==> src/rtl/tans_pkg.sv <==
// Shared tANS/Huffman definitions for the recoder pair.
// Decode table, symbol codes and FSM state encoding.
package tans_pkg;

  localparam int L       = 8;
  localparam int STATE_W = 4;

  typedef enum logic [1:0] {
    SYM_A,
    SYM_B,
    SYM_C
  } sym_e;

  // Huffman codes right-justified, emitted MSB first
  localparam logic [1:0] HUF_A   = 2'b00;
  localparam logic [1:0] HUF_B   = 2'b10;
  localparam logic [1:0] HUF_C   = 2'b11;
  localparam int         HLEN_A  = 1;
  localparam int         HLEN_B  = 2;
  localparam int         HLEN_C  = 2;

  typedef struct packed {
    sym_e               sym;
    logic [1:0]         nb;
    logic [STATE_W-1:0] base;
  } dec_ent_t;

  // Indexed by state - L
  localparam dec_ent_t DEC_TAB [L] = '{
    '{SYM_A, 2'd1, 4'd10},
    '{SYM_A, 2'd1, 4'd12},
    '{SYM_B, 2'd2, 4'd8},
    '{SYM_A, 2'd1, 4'd14},
    '{SYM_A, 2'd0, 4'd8},
    '{SYM_B, 2'd2, 4'd12},
    '{SYM_A, 2'd0, 4'd9},
    '{SYM_C, 2'd3, 4'd8}
  };

  typedef enum logic [2:0] {
    S_IDLE,
    S_BIT1,
    S_BIT2,
    S_WAIT,
    S_DONE
  } st_e;

  // Code bit of a symbol: sec=0 first bit, sec=1 second bit
  function automatic logic huf_bit(sym_e s, logic sec);
    logic b;
    b = 1'b0;
    unique case (s)
      SYM_A: b = HUF_A[0];
      SYM_B: b = sec ? HUF_B[0] : HUF_B[1];
      SYM_C: b = sec ? HUF_C[0] : HUF_C[1];
      default: b = 1'b0;
    endcase
    return b;
  endfunction

endpackage

==> src/rtl/tans_dec_lut.sv <==
// tANS decode lookup: state -> {symbol, bit count, base}.
// Pure table; swapping DEC_TAB leaves the FSM untouched.
module tans_dec_lut
  import tans_pkg::*;
(
  input  logic [STATE_W-1:0] state,
  output sym_e               sym,
  output logic [1:0]         nb,
  output logic [STATE_W-1:0] base
);

  dec_ent_t e;

  // Select the entry whose state matches
  always_comb begin
    e = DEC_TAB[0];
    for (int i = 0; i < L; i++) begin
      if (state == STATE_W'(L + i)) e = DEC_TAB[i];
    end
  end

  assign sym  = e.sym;
  assign nb   = e.nb;
  assign base = e.base;

endmodule

==> src/rtl/tans_hf_recoder.sv <==
// tANS chunk stream -> serial Huffman bits, forward order.
// One code bit per cycle; reports recovered start state.
module tans_hf_recoder #(
  parameter int CNT_W   = 8,
  parameter int STATE_W = 4
) (
  input  logic               PHI,
  input  logic               RST,
  input  logic               I_F,
  input  logic [STATE_W-1:0] init_state,
  input  logic [CNT_W-1:0]   n_symbols,
  input  logic               chunk_valid,
  output logic               chunk_ready,
  input  logic [1:0]         chunk_nbits,
  input  logic [2:0]         chunk_bits,
  output logic               o_bit,
  output logic               o_valid,
  output logic               busy,
  output logic               done,
  output logic               err,
  output logic [STATE_W-1:0] end_state
);

  import tans_pkg::*;

  st_e                st_q, st_d;
  logic [STATE_W-1:0] x_q, x_d;
  logic [STATE_W-1:0] end_q, end_d;
  logic [CNT_W-1:0]   cnt_q, cnt_d;
  logic               err_q, err_d;

  sym_e               sym;
  logic [1:0]         nb;
  logic [STATE_W-1:0] base;
  logic [2:0]         mask;
  logic [STATE_W-1:0] x_nxt;
  logic               take;

  tans_dec_lut u_lut (
    .state (x_q),
    .sym   (sym),
    .nb    (nb),
    .base  (base)
  );

  // Table nb decides how many chunk bits count
  assign mask  = 3'((4'd1 << nb) - 4'd1);
  assign x_nxt = base + STATE_W'(chunk_bits & mask);

  // Next-state, datapath updates and outputs
  always_comb begin
    st_d        = st_q;
    x_d         = x_q;
    cnt_d       = cnt_q;
    end_d       = end_q;
    err_d       = err_q;
    o_valid     = 1'b0;
    o_bit       = 1'b0;
    chunk_ready = 1'b0;
    busy        = 1'b0;
    done        = 1'b0;
    take        = 1'b0;
    unique case (st_q)
      S_IDLE, S_DONE: begin
        done = (st_q == S_DONE);
        if (I_F) begin
          x_d   = init_state;
          cnt_d = n_symbols;
          err_d = 1'b0;
          if (n_symbols == '0) begin
            st_d  = S_DONE;
            end_d = init_state;
          end else begin
            st_d = S_BIT1;
          end
        end
      end
      S_BIT1: begin
        busy    = 1'b1;
        o_valid = 1'b1;
        o_bit   = huf_bit(sym, 1'b0);
        if (sym == SYM_A) begin
          chunk_ready = 1'b1;
          if (chunk_valid) take = 1'b1;
          else             st_d = S_WAIT;
        end else begin
          st_d = S_BIT2;
        end
      end
      S_BIT2: begin
        busy        = 1'b1;
        o_valid     = 1'b1;
        o_bit       = huf_bit(sym, 1'b1);
        chunk_ready = 1'b1;
        if (chunk_valid) take = 1'b1;
        else             st_d = S_WAIT;
      end
      S_WAIT: begin
        busy        = 1'b1;
        chunk_ready = 1'b1;
        if (chunk_valid) take = 1'b1;
      end
      default: st_d = S_IDLE;
    endcase
    if (take) begin
      x_d   = x_nxt;
      cnt_d = cnt_q - 1'b1;
      if (chunk_nbits != nb) err_d = 1'b1;
      if (cnt_q == CNT_W'(1)) begin
        st_d  = S_DONE;
        end_d = x_nxt;
      end else begin
        st_d = S_BIT1;
      end
    end
  end

  // State and datapath registers
  always_ff @(posedge PHI) begin
    if (RST) begin
      st_q  <= S_IDLE;
      x_q   <= '0;
      cnt_q <= '0;
      end_q <= '0;
      err_q <= 1'b0;
    end else begin
      st_q  <= st_d;
      x_q   <= x_d;
      cnt_q <= cnt_d;
      end_q <= end_d;
      err_q <= err_d;
    end
  end

  assign err       = err_q;
  assign end_state = end_q;

endmodule

==> config.mk <==
export PLATFORM = asap7
export DESIGN_NAME = tans_hf_recoder
export DESIGN_NICKNAME = d
export VERILOG_FILES = /design/src/rtl/tans_pkg.sv /design/src/rtl/tans_dec_lut.sv /design/src/rtl/tans_hf_recoder.sv
export SDC_FILE = /design/constraint.sdc
export NUM_CORES = 1
export LEC_CHECK = 0
export BUFFER_PORTS_ARGS = -buffer_cell BUFx2_ASAP7_75t_R
export CAP_MARGIN = 20
export CORE_ASPECT_RATIO = 0.9
export CORE_MARGIN = 1
export CORE_UTILIZATION = 50
export CORNER = BC
export CTS_BUF_LIST = BUFx16f_ASAP7_75t_R
export DETAILED_ROUTE_END_ITERATION = 8
export PLACE_DENSITY = 0.77
export RECOVER_POWER = 50
export SYNTH_ARGS = -nofsm -noshare
export SYNTH_HDL_FRONTEND = slang
export SYNTH_SLANG_ARGS = --single-unit
==> constraint.sdc <==
# times in ps, capacitances in fF
create_clock -name PHI -period 190 [get_ports PHI]
set_input_delay 57 -clock PHI [delete_from_list [all_inputs] [get_ports PHI]]
set_output_delay 57 -clock PHI [all_outputs]
set_load 0.5 [all_outputs]
==> flow_summary.ini, run 1 <==
[run_status]
outcome = finished, violations left
violations_in_the_final_reports = setup timing

[routing]
count_of_unresolved_drc_violations_after_routing = 0
antenna_violating_nets_post_route = 0
post_drt_wl_per_cell_um = 1.71
vias_per_cell = 6.79
totalWireLength_um = 471
vias = 1874
drt-pass1-iter-count = 4
dr.first_iter.drc_count = 43

[timing]
finalCritPeriodShare_pct = 113
postLayoutSetupSlackWorst_ps = -25.0
worst_hold_slack_ps = 45.6
max_slew.worst_pin.slew_ps = 62.0
slew-limit-headroom_pct = 80.6
fin_skew_ps = 1.22
max_freq_mhz = 4650
final_slew_violations = 0
fin_tns_setup_ps = -187
final-hold-violation-count = 0
setup_repair_after_global_routing_missed_its_margin = true
finalSetupViolCount = 20
final.min_clock_period_ps = 215

[cells_and_area]
flow.area_growth_from_synthesis_pct = 33.3
layout.core_utilization_pct = 69.1
most-common-layout-cells = 33 x BUFx3_ASAP7_75t_R, 26 x BUFx2_ASAP7_75t_R, 23 x INVx1_ASAP7_75t_R
most_common_cell_after_layout_fill_and_taps_aside = BUFx3_ASAP7_75t_R
post_route_cells_drive_above_1_share_pct = 48.3
final_nets = 254
finished_layout_cells = 276
fillers = 200
diodes = 0

[die]
design.die.area_sq_um = 71.4
core.rowCount = 22
die_h_um = 8.12
die_w_um = 8.79
pin_count = 31
effective_utilization_at_floorplan_pct = 51.8
floorplan.core_area_sq_um = 40.1

[yosys]
syn_avg_cell_area_sq_um = 0.118
synth.yosys.warnings = 1
synth.ff_latch_count = 20
synth.yosys.seq_area_share_pct = 28.1
synthesis.area_sq_um = 20.8
synth.distinct_cells = 29
netlist.top_cell.by_area = DFFHQNx1_ASAP7_75t_R
synth_fp_nets = 197
synthTopCellsByArea = DFFHQNx1_ASAP7_75t_R 28%, NAND2x1_ASAP7_75t_R 7.2%, OA21x2_ASAP7_75t_R 6.4%
synthesis.instances = 176
synthDominantCellAreaShare_pct = 28.1

[setup_path]
crit_type = register to output port
end_kind = output port
timing.critical_path.required_ps = 133
crit_fanout = 5
critical_path_arrival_ps = 158
start_kind = register

[placed_design]
hpwlAfterDp_um = 351
numPlacedInstances = 263
port-buffer-count = 30
gp_routability_congestion = 0.497

[pwr]
power-per-cell-area_nw_per_um2 = 41500
combPwrFrac_pct = 57.2
netSwitchingFraction_pct = 35.5
power.sequential.fraction_pct = 24.3
internal_mw = 0.741
power.share.clock_pct = 18.5
cellLeakagePower_nw = 18.6
overall_power_mw = 1.15
p_sw_mw = 0.408
peakVddDrop_v = 0.0115

[clock_tree]
clk_path_buf_depth = 2
tritoncts = done
worstSkewPairLatency_ps = 29
cts_hold_buffers = 0
cts-buffers-inserted = 3
register_clock_pin_slew_on_the_reported_worst_setup_and_hold_paths_ps = 8
clock_tree.htree_level_count = 1
root_buffer = BUFx16f_ASAP7_75t_R
clock_sink_count = 20

[grt]
global_route_wire_length_before_repair_um = 755
grt_max_degree = 20
via_count_of_the_first_global_routing_pass = 1751
gr-total-overflow = 0
grt_use_total_pct = 8.11

[job]
max-cap-violations = 0

[worst_hold_path]
timing.hold.worst.class = input pin to register
==> path summary, 6_finish.rpt <==
path / start / end / slack (ps) / cells past startpoint
worst max-delay path: st_q[1] / o_bit / -25 / 5
worst min-delay path: n_symbols[5] / cnt_q[5] / 46 / 3
worst max register to register: x_q[0] / x_q[3] / -17 / 7
worst min register to register: cnt_q[7] / cnt_q[7] / 47 / 2
==> layer usage <==
layer | routed length (um) | share of wire (%) | up-vias | GRT usage, %
M1 | - | - | 742 | -
M2 | 165 | 35 | 988 | 16.4
M3 | 239 | 51 | 122 | 17.4
M4 | 46 | 9.8 | 22 | 2.31
M5 | 19 | 4.0 | 0 | 3.20
M6 | 0 | 0 | 0 | 0
M7 | 0 | 0 | - | 0
==> stage by stage <==
step	cell area, sq um	setup slack [ps]
3_3_place_gp	25.4	-6.66
2_1_floorplan	20.8	-2.63
5_1_grt	27.7	-27.5
3_5_place_dp	25.4	-8.74
4_1_cts	27.1	-26.1
6_report	27.7	-25.0
==> kinds of logic after synthesis <==
kind of cell	count (synthesis)	synth area share, %
AND/OR/NAND/NOR	57	25.0
XOR/XNOR	1	0.772
buffers and inverters	37	11.7
AO/OA/AOI/OAI	61	34.5
flip-flops	20	28.1
==> power by group through the flow <==
stage	registers, mW	clock network (mW)	logic, mW
CTS	0.279	0.212	0.618
global route	0.282	0.216	0.680
floorplan	0.280	0	0.467
detailed placement	0.281	0	0.571
global placement	0.280	0	0.562
finish	0.279	0.213	0.657
==> flip-flops by register name, indices dropped and copies added (netlist names) <==
name	count
x_q	4
end_state	4
cnt_q	8
st_q	3
err	1
==> layout make-up <==
type / instances / area (sq um) / area share, %
clock buffers: 3 / 0.962 / 3.48
clock inverters: 1 / 0.0583 / 0.211
inverters: 24 / 1.09 / 3.95
multi-input cells: 120 / 12.9 / 46.7
flip-flops and latches: 20 / 5.86 / 21.2
well taps: 44 / 1.28 / 4.63
repair buffers: 64 / 5.51 / 19.9
==> cells in the mapped netlist <==
master                count
OA22x2_ASAP7_75t_R        1
INVx4_ASAP7_75t_R         1
NAND2x1_ASAP7_75t_R      17
AND4x1_ASAP7_75t_R        4
AO21x1_ASAP7_75t_R        9
OAI22x1_ASAP7_75t_R       1
BUFx3_ASAP7_75t_R         4
OR4x1_ASAP7_75t_R         4
AND2x4_ASAP7_75t_R        1
BUFx6f_ASAP7_75t_R        2
OAI21x1_ASAP7_75t_R       2
AND5x1_ASAP7_75t_R        1
AOI21x1_ASAP7_75t_R       7
OR3x1_ASAP7_75t_R         8
INVx1_ASAP7_75t_R        23
AND2x2_ASAP7_75t_R        6
BUFx12f_ASAP7_75t_R       1
AO33x2_ASAP7_75t_R        2
AO32x1_ASAP7_75t_R        7
OR2x2_ASAP7_75t_R         2
AOI22x1_ASAP7_75t_R       3
OA21x2_ASAP7_75t_R       13
BUFx2_ASAP7_75t_R         6
XNOR2x2_ASAP7_75t_R       1
AND3x1_ASAP7_75t_R        6
OA211x2_ASAP7_75t_R      11
AOI211x1_ASAP7_75t_R      5
DFFHQNx1_ASAP7_75t_R     20
NOR2x1_ASAP7_75t_R        8
==> critical path, cell delays in order (launching register included) <==
cell,delay [ps]
DFFHQNx1_ASAP7_75t_R,46
INVx1_ASAP7_75t_R,12
AND2x2_ASAP7_75t_R,16
OA21x2_ASAP7_75t_R,17
OA211x2_ASAP7_75t_R,25
BUFx3_ASAP7_75t_R,13
==> timing repair <==
item                                    in CTS  in global routing
gates cloned                                 1                  0
pin swaps                                    7                 15
setup buffers                                5                  4
gates resized for setup                      6                  9
endpoints found under the setup margin      14                 19
Power figures use the tool's default switching activity.
==> inputs of run 2 (changes only) <==
- ABC_AREA: unset -> 1
- CAP_MARGIN: 20 -> unset
- CORE_UTILIZATION: 50 -> 51
- CTS_CLUSTER_SIZE: unset -> 12
- PLACE_DENSITY: 0.77 -> 0.78
==> run 2 against run 1 <==
The flow still finishes with violations (setup timing). Via count increased by 0.48%. Synthesized cell count increased by 17%. Worst hold slack improved by 1.3 ps. Clock power about the same. Critical path type unchanged. Clock skew increased by 0.20 ps. Area after synthesis increased by 13%. Sequential share of layout area decreased by 2.6 points. Flip-flop and latch count unchanged. Design area increased by 14%.
==> flow_summary.ini, run 2 <==
[setup_path]
cpMaxStageDelayCell = DFFHQNx2_ASAP7_75t_R
start_kind = register
worstPathCellList = BUFx6f -> NOR2x2 -> AO21x1 -> AND4x1 -> BUFx3
crit_fanout = 5
critPathMaxStageDelay_ps = 54
timing.critical_path.required_ps = 133
end_kind = output port
timing.critical_path.max_delay_family = flip-flops
crit_type = register to output port
critical_path_arrival_ps = 156
cp_num_buf_inv = 2

[pwr]
power-per-cell-area_nw_per_um2 = 48700
peakVddDrop_v = 0.0170
cellLeakagePower_nw = 22.2
overall_power_mw = 1.53

[timing]
slew-limit-headroom_pct = 82.0
fin_skew_ps = 1.42
final_slew_violations = 0
max_slew.worst_pin.slew_ps = 57.6
setup_repair_after_global_routing_missed_its_margin = true
max_freq_mhz = 4690
finalSetupViolCount = 12
final-hold-violation-count = 0
final.min_clock_period_ps = 213
postLayoutSetupSlackWorst_ps = -23.4
finalCritPeriodShare_pct = 112
fin_tns_setup_ps = -99.9

[yosys]
synth_top_cells_by_count = 34 x NAND2x1_ASAP7_75t_R, 29 x AOI21x1_ASAP7_75t_R, 29 x INVx1_ASAP7_75t_R
post_synthesis_adder_cell_area_fraction_pct = 0
synth-compound-area-share_pct = 26.2
synthesis.instances = 206
synthesis.area_sq_um = 23.4
synth_fp_nets = 227
syn_avg_cell_area_sq_um = 0.114
synthMostInstantiatedCell = NAND2x1_ASAP7_75t_R
synthArstFlopShare_pct = 0
synth.ff_latch_count = 20
synth.yosys.warnings = 1
synthTopCellsByArea = DFFHQNx1_ASAP7_75t_R 25%, AOI21x1_ASAP7_75t_R 14%, NAND2x1_ASAP7_75t_R 13%
synth.yosys.seq_area_share_pct = 24.9
synth.distinct_cells = 23
synth_comb_area_leader = simple AND/OR/NAND/NOR gates
synthDominantCellAreaShare_pct = 24.9
synth_xor_xnor_area_share_pct = 4.79
post_synth_and_or_nand_nor_area_fraction_pct = 33.6
dominantRegCellSynth = DFFHQNx1_ASAP7_75t_R
netlist.top_cell.by_area = DFFHQNx1_ASAP7_75t_R

[cells_and_area]
post_route_cells_drive_above_1_share_pct = 38.5
layout.core_utilization_pct = 71.7
final_nets = 292
top_register = cnt_q
seq_area_sq_um = 5.86
fillers = 215
largest_register_ffs = 8
multiInputGateArea_sq_um = 15.7
flow.area_growth_from_synthesis_pct = 34.5
diodes = 0
most-common-layout-cells = 35 x BUFx3_ASAP7_75t_R, 32 x NAND2x1_ASAP7_75t_R, 29 x AOI21x1_ASAP7_75t_R
most_common_cell_after_layout_fill_and_taps_aside = BUFx3_ASAP7_75t_R

[clock_tree]
cts-buffers-inserted = 3
clk_path_buf_depth = 2
register_clock_pin_slew_on_the_reported_worst_setup_and_hold_paths_ps = 8
clock_tree.htree_level_count = 1
worstSkewPairLatency_ps = 29
clock_sink_count = 20
tritoncts = done
root_buffer = BUFx16f_ASAP7_75t_R

[grt]
grt_use_total_pct = 8.04
global_route_wire_length_before_repair_um = 780
via_count_of_the_first_global_routing_pass = 1780
grt_max_degree = 18
gr-total-overflow = 0

[routing]
route.layer.m2.wl_um = 199
wl_m3_um = 253
vias_per_cell = 5.96
dr.first_iter.drc_count = 18
totalWireLength_um = 506
antenna_violating_nets_post_route = 0
drt-pass1-iter-count = 3
count_of_unresolved_drc_violations_after_routing = 0
wl_m4_um = 38
post_drt_wl_per_cell_um = 1.60
vias = 1883

[die]
core.rowCount = 23
design.die.area_sq_um = 77.0
die_w_um = 9.14
floorplan.core_area_sq_um = 43.9
pin_count = 31
effective_utilization_at_floorplan_pct = 53.3
die_h_um = 8.43

[run_status]
violations_in_the_final_reports = setup timing
outcome = finished, violations left

[job]
max-cap-violations = 0

[placed_design]
gp_routability_congestion = 0.513
hpwlAfterDp_um = 376
port-buffer-count = 30

[worst_hold_path]
timing.hold.worst.class = register to register
[run 2: changes by cell type after synthesis, sizes merged, moves of 6 or more]
cell	previous run	this run
NOR2	8	16
OAI21	2	11
OA21	13	4
AOI21	7	29
INV	24	32
NAND2	17	38
AND3	6	17
AO32	7	0
XOR2	0	6
OR3	8	0
OA211	11	0
[run 2: stage by stage]
stage	worst slack [ps]	instances	instance area, sq um	hold slack (ps)
2_1_floorplan	1.13	206	23.4	44.4
3_3_place_gp	-1.27	295	27.9	45.8
3_5_place_dp	-4.23	295	27.9	46.9
4_1_cts	-24.5	302	29.7	47.0
5_1_grt	-28.1	316	31.5	47.5
6_report	-23.4	316	31.5	46.9
[run 2: layer usage]
metal  vias up  global-route usage (%)  part of all wire [%]
M1         793                       -                     -
M2         987                    17.4                    39
M3          84                    16.8                    50
M4          19                    2.70                   7.5
M5           0                    2.02                   3.0
M6           0                       0                     0
M7           -                       0                     0
[run 2: repair_timing]
action                     4_1_cts  5_1_grt
gates resized for setup         11       13
cloned                           1        0
setup endpoints to repair       16       14
pin swaps                        1       12
hold buffers                     0        0
setup buffers                    2       14
[run 2: cell type report]
class                   count  share of cell area, %
multi-input cells         146                   49.8
clock inverters             1                  0.139
repair buffers             68                   19.2
clock buffers               3                   3.06
inverters                  32                   4.95
flip-flops and latches     20                   18.6
well taps                  46                   4.26
[run 2: cells by family after synthesis]
family / count (synthesis)
compound gates: 55
xor+xnor: 7
buf+inv: 41
flops: 20
simple gates: 83
[run 2: report_power, final]
group	switching [mW]	internal (mW)	total, mW	leakage, nW
clock	0.0644	0.145	0.210	0.995
sequential	0.0596	0.262	0.321	3.33
combinational	0.509	0.494	1.00	17.9
[run 2: worst reg2reg max path: stages (launching register included)]
cell and delay [ps]:
DFFHQNx2_ASAP7_75t_R 54, AOI21x1_ASAP7_75t_R 19, NAND2x2_ASAP7_75t_R 11, OAI21x1_ASAP7_75t_R 17, AOI21x1_ASAP7_75t_R 14, BUFx6f_ASAP7_75t_R 20
BUFx6f_ASAP7_75t_R 18, NOR2x2_ASAP7_75t_R 13, AOI21x1_ASAP7_75t_R 11, AOI21x1_ASAP7_75t_R 9
[run 2: final timing paths]
check	start	end	slack, ps	cells after the start
worst max-delay path	x_q[2]	o_bit	-23	5
worst min-delay path	err	err	47	2
worst max register to register	x_q[2]	cnt_q[5]	-8	9
worst min register to register	err	err	47	2
==> inputs of run 3 (changes only) <==
- PLACE_DENSITY: 0.78 -> unset
- PLACE_DENSITY_LB_ADDON: unset -> 0.2
- SKIP_LAST_GASP: unset -> 1
==> run 3 against run 2 <==
The flow still finishes with violations (setup timing). Via count grew 3.1%. First-iteration DRC count is 33% higher. Count of clock-buffer cells in the layout is the same. Clock power barely moved. Setup slack worse by 0.080 ps. Sequential share of layout area is 0.26 points lower. Total power up 2.7%. Combinational power grew 4%. Highest routed layer unchanged. Design area rose by 1.4%. Worst hold slack got worse by 0.41 ps. Critical path type unchanged.
==> flow_summary.ini, run 3 (synthesis results as in run 2) <==
[placed_design]
dp_slack_ps = 0.346
numPlacedInstances = 297
gp_routability_congestion = 0.529
hpwlAfterDp_um = 373
port-buffer-count = 30

[pwr]
combPwrFrac_pct = 66.1
netSwitchingFraction_pct = 42.0
power.share.clock_pct = 13.4
power-per-cell-area_nw_per_um2 = 49300
power.sequential.fraction_pct = 20.6
p_sw_mw = 0.661
peakVddDrop_v = 0.0170
internal_mw = 0.914
overall_power_mw = 1.58
cellLeakagePower_nw = 22.9

[timing]
slew-limit-headroom_pct = 79.5
worst_hold_slack_ps = 46.5
final_slew_violations = 0
finalSetupViolCount = 23
final-hold-violation-count = 0
max_freq_mhz = 4690
postLayoutSetupSlackWorst_ps = -23.4
max_slew.worst_pin.slew_ps = 65.5
fin_skew_ps = 1.95
setup_repair_after_global_routing_missed_its_margin = true
final.min_clock_period_ps = 213
finalCritPeriodShare_pct = 112

[setup_path]
regToRegSetupSlack_ps = -16
r2r-start = x_q[2]
end_kind = output port
worstPathCellList = BUFx6f -> NOR2x2 -> AO21x1 -> AND4x1 -> BUFx3
timing.critical_path.required_ps = 133
critPathMaxStageDelay_ps = 54
start_kind = register
critical_path_arrival_ps = 156
crit_fanout = 5
crit_type = register to output port
cpMaxStageDelayCell = DFFHQNx2_ASAP7_75t_R
rr_worst_depth = 10
destination_of_the_worst_register_to_register_timing_path = cnt_q[4]

[job]
max-cap-violations = 0

[die]
pin_count = 31
design.die.area_sq_um = 77.0
floorplan.core_area_sq_um = 43.9
core.rowCount = 23
die_h_um = 8.43
die_w_um = 9.14
effective_utilization_at_floorplan_pct = 53.3

[cells_and_area]
layout.core_utilization_pct = 72.7
most_common_cell_after_layout_fill_and_taps_aside = BUFx3_ASAP7_75t_R
final_nets = 290
post_route_cells_drive_above_1_share_pct = 40.7
flow.area_growth_from_synthesis_pct = 36.4
finished_layout_cells = 314
largest_register_ffs = 8
most-common-layout-cells = 32 x BUFx3_ASAP7_75t_R, 29 x AOI21x1_ASAP7_75t_R, 27 x INVx1_ASAP7_75t_R, 27 x NAND2x1_ASAP7_75t_R, 26 x BUFx2_ASAP7_75t_R
diodes = 0
top_register = cnt_q

[run_status]
violations_in_the_final_reports = setup timing
outcome = finished, violations left

[routing]
vias = 1941
drt-pass1-iter-count = 3
post_drt_wl_per_cell_um = 1.67
vias_per_cell = 6.18
dr.first_iter.drc_count = 24
count_of_unresolved_drc_violations_after_routing = 0
antenna_violating_nets_post_route = 0
totalWireLength_um = 525

[worst_hold_path]
min_path_cells = 2
timing.hold.worst.class = register to register
worstHoldStart = err
hold_path_end = err

[clock_tree]
cts-buffers-inserted = 3
register_clock_pin_slew_on_the_reported_worst_setup_and_hold_paths_ps = 8
clk_path_buf_depth = 2
clock_tree.htree_level_count = 1
worstSkewPairLatency_ps = 29
clock_sink_count = 20
tritoncts = done
root_buffer = BUFx16f_ASAP7_75t_R

[grt]
global_route_wire_length_before_repair_um = 770
grt_max_degree = 18
grt_use_total_pct = 7.87
via_count_of_the_first_global_routing_pass = 1791
gr-total-overflow = 0
## run 3: cell types whose count changed in the layout (fill, tap and decap cells not counted), moves of 2 or more
cell,before,now
BUFx12f_ASAP7_75t_R,0,2
NAND2x2_ASAP7_75t_R,6,11
NAND2x1_ASAP7_75t_R,32,27
NOR2x2_ASAP7_75t_R,4,6
NOR2x1_ASAP7_75t_R,13,11
BUFx3_ASAP7_75t_R,35,32
BUFx6f_ASAP7_75t_R,8,6
## run 3: repair_timing
action	in CTS	in global routing
gates resized for setup	8	22
setup endpoints to repair	4	18
setup buffers	2	10
hold buffers	0	0
gates cloned	0	2
pin swaps	1	15
## run 3: critical path, delay by kind of cell (launching register included)
kind	cells	cell delay [ps]
flops	1	54
buf+inv	2	32
simple gates	2	28
compound gates	1	13
## run 3: stage by stage
step | setup TNS, ps | cell area (sq um)
2_1_floorplan | 0 | 23.4
3_5_place_dp | 0 | 28.4
3_3_place_gp | 0 | 28.4
6_report | -245 | 31.9
4_1_cts | -52.3 | 29.9
5_1_grt | -362 | 31.9
## run 3: power by group through the flow
stage / combinational [mW] / sequential, mW / clock [mW]
2_1_floorplan: 0.681 / 0.324 / 0
3_3_place_gp: 0.853 / 0.323 / 0
3_5_place_dp: 0.855 / 0.322 / 0
4_1_cts: 0.893 / 0.321 / 0.211
5_1_grt: 1.08 / 0.326 / 0.217
6_report: 1.04 / 0.324 / 0.211
## run 3: worst max path at each step
stage,to,startpoint,depth (start not counted)
2_1_floorplan,cnt_q[1],x_q[0],9
3_3_place_gp,cnt_q[4],x_q[0],9
3_5_place_dp,cnt_q[4],x_q[0],9
4_1_cts,o_bit,x_q[2],5
5_1_grt,o_bit,x_q[2],5
6_report,o_bit,x_q[2],5
## run 3: routing by layer
layer	GRT usage [%]	vias to the layer above	wire length [um]
M6	0	0	0
M1	-	789	-
M2	17.6	1027	203
M5	1.56	0	14
M3	16.3	106	266
M4	2.59	19	40
M7	0	-	0
## run 3: layout make-up
type / instances / area, sq um
inverters: 32 / 1.56
clock buffers: 3 / 0.962
flip-flops and latches: 20 / 5.86
multi-input cells: 146 / 16.1
clock inverters: 1 / 0.0583
well taps: 46 / 1.34
repair buffers: 66 / 6.09
fillers: 225 / 12.0
